File: src/rtl/motor_pwm_driver.sv
// Motor PWM driver: free-running PWM counter, ramped duty per period, dead time on
// direction reversal, and a watchdog that forces a stop when commands stop arriving.
module motor_pwm_driver #(
    parameter int CNT_W           = 8,
    parameter int RAMP_STEP       = 16,
    parameter int DEAD_PERIODS    = 4,
    parameter int TIMEOUT_PERIODS = 200
) (
    input  logic             clk,
    input  logic             rst,
    input  logic             cmd_valid,
    output logic             cmd_ready,
    input  logic [CNT_W-1:0] cmd_speed,
    input  logic             cmd_dir,
    output logic             PWM_Out,
    output logic             dir,
    output logic [CNT_W-1:0] duty,
    output logic             timeout
);

    localparam int WD_W   = $clog2(TIMEOUT_PERIODS + 1);
    localparam int DEAD_W = $clog2(DEAD_PERIODS + 1);
    localparam logic [CNT_W-1:0]  STEP     = CNT_W'(RAMP_STEP);
    localparam logic [WD_W-1:0]   WD_LAST  = WD_W'(TIMEOUT_PERIODS - 1);
    localparam logic [DEAD_W-1:0] DEAD_LAST = DEAD_W'(DEAD_PERIODS - 1);

    typedef enum logic {
        ST_RUN,
        ST_DEAD
    } state_t;

    state_t             state_q, state_d;
    logic [CNT_W-1:0]   cnt_q, cnt_d;
    logic [CNT_W-1:0]   duty_q, duty_d;
    logic [CNT_W-1:0]   tgt_speed_q, tgt_speed_d;
    logic               tgt_dir_q, tgt_dir_d;
    logic               dir_q, dir_d;
    logic               pwm_q, pwm_d;
    logic               timeout_q, timeout_d;
    logic [WD_W-1:0]    wd_q, wd_d;
    logic [DEAD_W-1:0]  dead_q, dead_d;
    logic               boundary;
    logic               accept;

    assign cmd_ready = (state_q == ST_RUN);
    assign PWM_Out   = pwm_q;
    assign dir       = dir_q;
    assign duty      = duty_q;
    assign timeout   = timeout_q;

    always_comb begin
        cnt_d       = cnt_q + 1'b1;
        pwm_d       = (cnt_q < duty_q);
        state_d     = state_q;
        duty_d      = duty_q;
        dir_d       = dir_q;
        tgt_speed_d = tgt_speed_q;
        tgt_dir_d   = tgt_dir_q;
        timeout_d   = timeout_q;
        wd_d        = wd_q;
        dead_d      = dead_q;
        boundary    = &cnt_q;
        accept      = cmd_valid && cmd_ready;

        // An accept on the expiry boundary wins over the watchdog.
        if (accept) begin
            tgt_speed_d = cmd_speed;
            tgt_dir_d   = cmd_dir;
            wd_d        = '0;
            timeout_d   = 1'b0;
        end else if (boundary && !timeout_q) begin
            if (wd_q == WD_LAST) begin
                timeout_d   = 1'b1;
                tgt_speed_d = '0;
            end else begin
                wd_d = wd_q + 1'b1;
            end
        end

        if (boundary) begin
            unique case (state_q)
                ST_RUN: begin
                    if (tgt_dir_q == dir_q) begin
                        // Step only while the gap exceeds STEP, so the sum never wraps.
                        if (duty_q < tgt_speed_q) begin
                            duty_d = ((tgt_speed_q - duty_q) > STEP) ? duty_q + STEP : tgt_speed_q;
                        end else if (duty_q > tgt_speed_q) begin
                            duty_d = ((duty_q - tgt_speed_q) > STEP) ? duty_q - STEP : tgt_speed_q;
                        end
                    end else if (duty_q != '0) begin
                        duty_d = (duty_q > STEP) ? duty_q - STEP : '0;
                    end else begin
                        state_d = ST_DEAD;
                        dead_d  = '0;
                    end
                end
                ST_DEAD: begin
                    duty_d = '0;
                    if (dead_q == DEAD_LAST) begin
                        dir_d   = tgt_dir_q;
                        state_d = ST_RUN;
                        dead_d  = '0;
                    end else begin
                        dead_d = dead_q + 1'b1;
                    end
                end
                default: state_d = ST_RUN;
            endcase
        end
    end

    always_ff @(posedge clk or posedge rst) begin
        if (rst) begin
            state_q     <= ST_RUN;
            cnt_q       <= '0;
            duty_q      <= '0;
            dir_q       <= 1'b0;
            tgt_speed_q <= '0;
            tgt_dir_q   <= 1'b0;
            pwm_q       <= 1'b0;
            timeout_q   <= 1'b0;
            wd_q        <= '0;
            dead_q      <= '0;
        end else begin
            state_q     <= state_d;
            cnt_q       <= cnt_d;
            duty_q      <= duty_d;
            dir_q       <= dir_d;
            tgt_speed_q <= tgt_speed_d;
            tgt_dir_q   <= tgt_dir_d;
            pwm_q       <= pwm_d;
            timeout_q   <= timeout_d;
            wd_q        <= wd_d;
            dead_q      <= dead_d;
        end
    end

endmodule

File: config.mk
export PLATFORM = asap7
export DESIGN_NAME = motor_pwm_driver
export DESIGN_NICKNAME = d
export VERILOG_FILES = /design/src/rtl/motor_pwm_driver.sv
export SDC_FILE = /design/constraint.sdc
export NUM_CORES = 1
export LEC_CHECK = 0
export BUFFER_PORTS_ARGS = -buffer_cell BUFx2_ASAP7_75t_R
export CAP_MARGIN = 15
export CELL_PAD_IN_SITES_DETAIL_PLACEMENT = 0
export CELL_PAD_IN_SITES_GLOBAL_PLACEMENT = 1
export CORE_ASPECT_RATIO = 2
export CORE_MARGIN = 1
export CORE_UTILIZATION = 44
export CORNER = TC
export DETAILED_ROUTE_END_ITERATION = 7
export GPL_TIMING_DRIVEN = 1
export MAX_ROUTING_LAYER = M5
export PLACE_DENSITY_LB_ADDON = 0.3
export SLEW_MARGIN = 5
export SYNTH_ARGS = -nofsm -noshare
export SYNTH_HDL_FRONTEND = slang
export SYNTH_SLANG_ARGS = --single-unit
File: constraint.sdc
# times in ps, capacitances in fF
create_clock -name clk -period 370 [get_ports clk]
set_input_delay 37 -clock clk [delete_from_list [all_inputs] [get_ports clk]]
set_output_delay 37 -clock clk [all_outputs]
set_load 5 [all_outputs]
==> metrics.yaml <==
diodes: 0
nFillCells: 588
grt_first_pass_wirelength_mm: 1.670
drt-total-wl_mm: 1.070
skew_ps: 3.884
reg2reg_slack_ps: -48
grt_overflow: 0
violations: "negative setup slack"
vias_per_cell: 6.204
die_area_sq_um: 148.1
max_stage_delay_ps: 67
cp-endpoint: "duty[3]"
cap_violations: 0
slew_headroom_pct: 57.48
ys_async_sr_fraction_pct: 100.0
wl_per_cell_um: 1.884
arrival_ps: 456
synth_compound_area_share_pct: 20.07
path_common_cell: "AND4x1"
finalMaxSlewViolations: 0
yosys.cell_types.count: 41
first_iter_violations: 76
whs_path_depth: 2
period_share_pct: 113.0
hold_path.class: "in2reg"
mostFrequentLayoutCells: "BUFx3 (76), DFFASRHQNx1 (40), TIEHIx1 (40)"
hold_violations: 0
yosys_warnings: 1
status: "finished with violations"
tightest_slew_ps: 136.1
path_class: "reg2reg"
wl_m2_um: 326
drive_above_1_share_pct: 46.77
portBuffers: 23
drc: 0
crit_path_start: "duty[6]"
die_x_um: 9.119
grt_usage_pct: 12.06
dr_total_vias: 3524
peakVddDrop_mv: 2.229
finalNetCount: 475
worstSetupStartpointType: "register"
hp-start: "cmd_speed[7]"
htreeDepth: 2
globalplace.congestion: 0.6565
grt_max_degree: 41
syn_area_per_cell_sq_um: 0.1360
cts_sinks: 40
synth-xor-area-share_pct: 9.023
hpwl_um: 864.2
grt_pass1_vias: 3410
worstRegToRegCells: 10
clock_latency_ps: 57
power.total_uw: 247.4
die_y_um: 16.24
cts_tree: "done"
start_util_pct: 44.91
routed.top_layer: "M5"
critPathCaptureType: "register"
setup-tns-final_ps: -334.1
slowest_stage: "DFFASRHQNx1"
layout_commonest_cell: "BUFx3"
synth-main-ff-cell: "DFFASRHQNx1"
cp_cell_sequence: "XNOR2x2, AND4x1, OA31x2, AOI211x1, XOR2x1, AND4x1, OA21x2, AOI221x1, OR4x1, OAI21x1"
min_period_ps: 418.0
syn-instance-count: 328
cts_inserted_buffers: 5
fmax_mhz: 2392
dp.cells: 544
synth-simple-area-share_pct: 25.30
fin_cells: 568
synth-seq-cells: 40
rr_startpoint: "duty[6]"
final_util_pct: 58.38
seq_area_frac_synth_pct: 34.00
setup_ws_ps: -48.03
synth_top_cell_area_share_pct: 34.00
area_growth_pct: 30.01
rr_endpoint: "duty[3]"
rsz0062_at_grt: "yes"
io_pins: 24
yosysTopAreaCell: "DFFASRHQNx1"
crit_fanout: 6
synth_adder_area_share_pct: 4.413
rows: 52
core-area_sq_um: 99.32
first_pass_iters: 3
synth_comb_area_leader: "simple AND/OR/NAND/NOR gates"
root_buffer: "BUFx4"
synth.cell_area_sq_um: 44.60
setup_viol: 10
total_leakage_power_uw: 0.05264
route.m4.wl_um: 44
wl_m3_um: 653
power_density_mw_per_mm2: 4266
clockBufferDepth: 2
clk_pin_slew_ps: 25
yosys-top-cells-area: "DFFASRHQNx1 (34%), XNOR2x2 (5.0%), NAND2x1 (4.5%), MAJx2 (4.4%), AND2x2 (4.1%)"
postRouteAntennaNets: 0
cp_data_required_time_ps: 408
area by class of cell:
type	instances	area [sq um]	share of cell area (%)
well taps	104	3.033	5.230
multi-input cells	234	26.29	45.34
repair buffers	106	9.127	15.74
flip-flops and latches	40	15.16	26.15
clock buffers	7	0.7873	1.358
inverters	36	1.764	3.042
tie cells	40	1.750	3.017
clock inverters	1	0.07290	0.1257
repair_timing:
item                       4_1_cts  5_1_grt
hold endpoints to repair         1        2
cloned                           0        0
pin swaps                       31        7
hold buffers                     1        2
setup buffers                   11        3
setup endpoints to repair       11       12
resized for setup                3        0
synth_stat cells (all sizes together), types with 2 or more instances:
cell type / number
OA21: 12
AO221: 4
OR3: 21
NOR2: 8
AND4: 5
AOI211: 3
NAND2: 24
OA211: 8
XOR2: 11
AO22: 3
MAJ: 15
OR2: 9
INV: 36
OR5: 2
XNOR2: 14
OA31: 4
AND3: 18
DFFASRHQN: 40
BUF: 17
AO21: 8
AO32: 12
AOI22: 3
AOI21: 5
OAI21: 8
OR4: 11
AND2: 21
critical path: cells and delay by family, from the launching register on:
family	cells	cell delay [ps]
AOI/OAI and AO/OA	5	141
xor gates and xnor gates	2	60
DFF	1	67
and+or+nand+nor	3	128
per-stage QoR:
stage                     hold slack (ps)  cell area [sq um]  setup WS (ps)
after floorplan                     47.67              46.42         -51.10
after global placement              55.66              55.58         -52.90
after detailed placement            56.43              55.58         -53.40
after CTS                           1.783              57.66         -49.45
after global routing              0.03463              57.98         -62.18
final                               3.361              57.98         -48.03
metal layers:
metal,vias to the layer above,track usage [%]
M7,-,-
M6,0,-
M5,0,3.466
M4,35,1.218
M3,143,23.09
M2,1964,15.99
M1,1382,-
cells by family after synthesis:
| logic type | Yosys count |
|---|---|
| compound gates | 72 |
| buf+inv | 53 |
| other cells | 1 |
| fa+ha+maj | 15 |
| simple gates | 122 |
| flops | 40 |
| xor+xnor | 25 |
flip-flops by register name, indices dropped and copies added (netlist names):
signal       count
state_q          1
dir              1
wd_q             8
tgt_dir_q        1
cnt_q            8
PWM_Out          1
dead_q           3
timeout          1
tgt_speed_q      8
duty             8
worst min-delay path by stage:
stage                           endpoint
after floorplan                tgt_dir_q
after global placement         dead_q[2]
after detailed placement       dead_q[2]
after CTS                 tgt_speed_q[5]
after global routing      tgt_speed_q[7]
final                     tgt_speed_q[7]
report_power, final:
group / switching (uW) / internal (uW)
logic: 40.0 / 41.0
registers: 2.60 / 81.6
clock network: 42.6 / 39.5
total: 85.2 / 162
No activity file was read; power rests on OpenSTA's default activity.
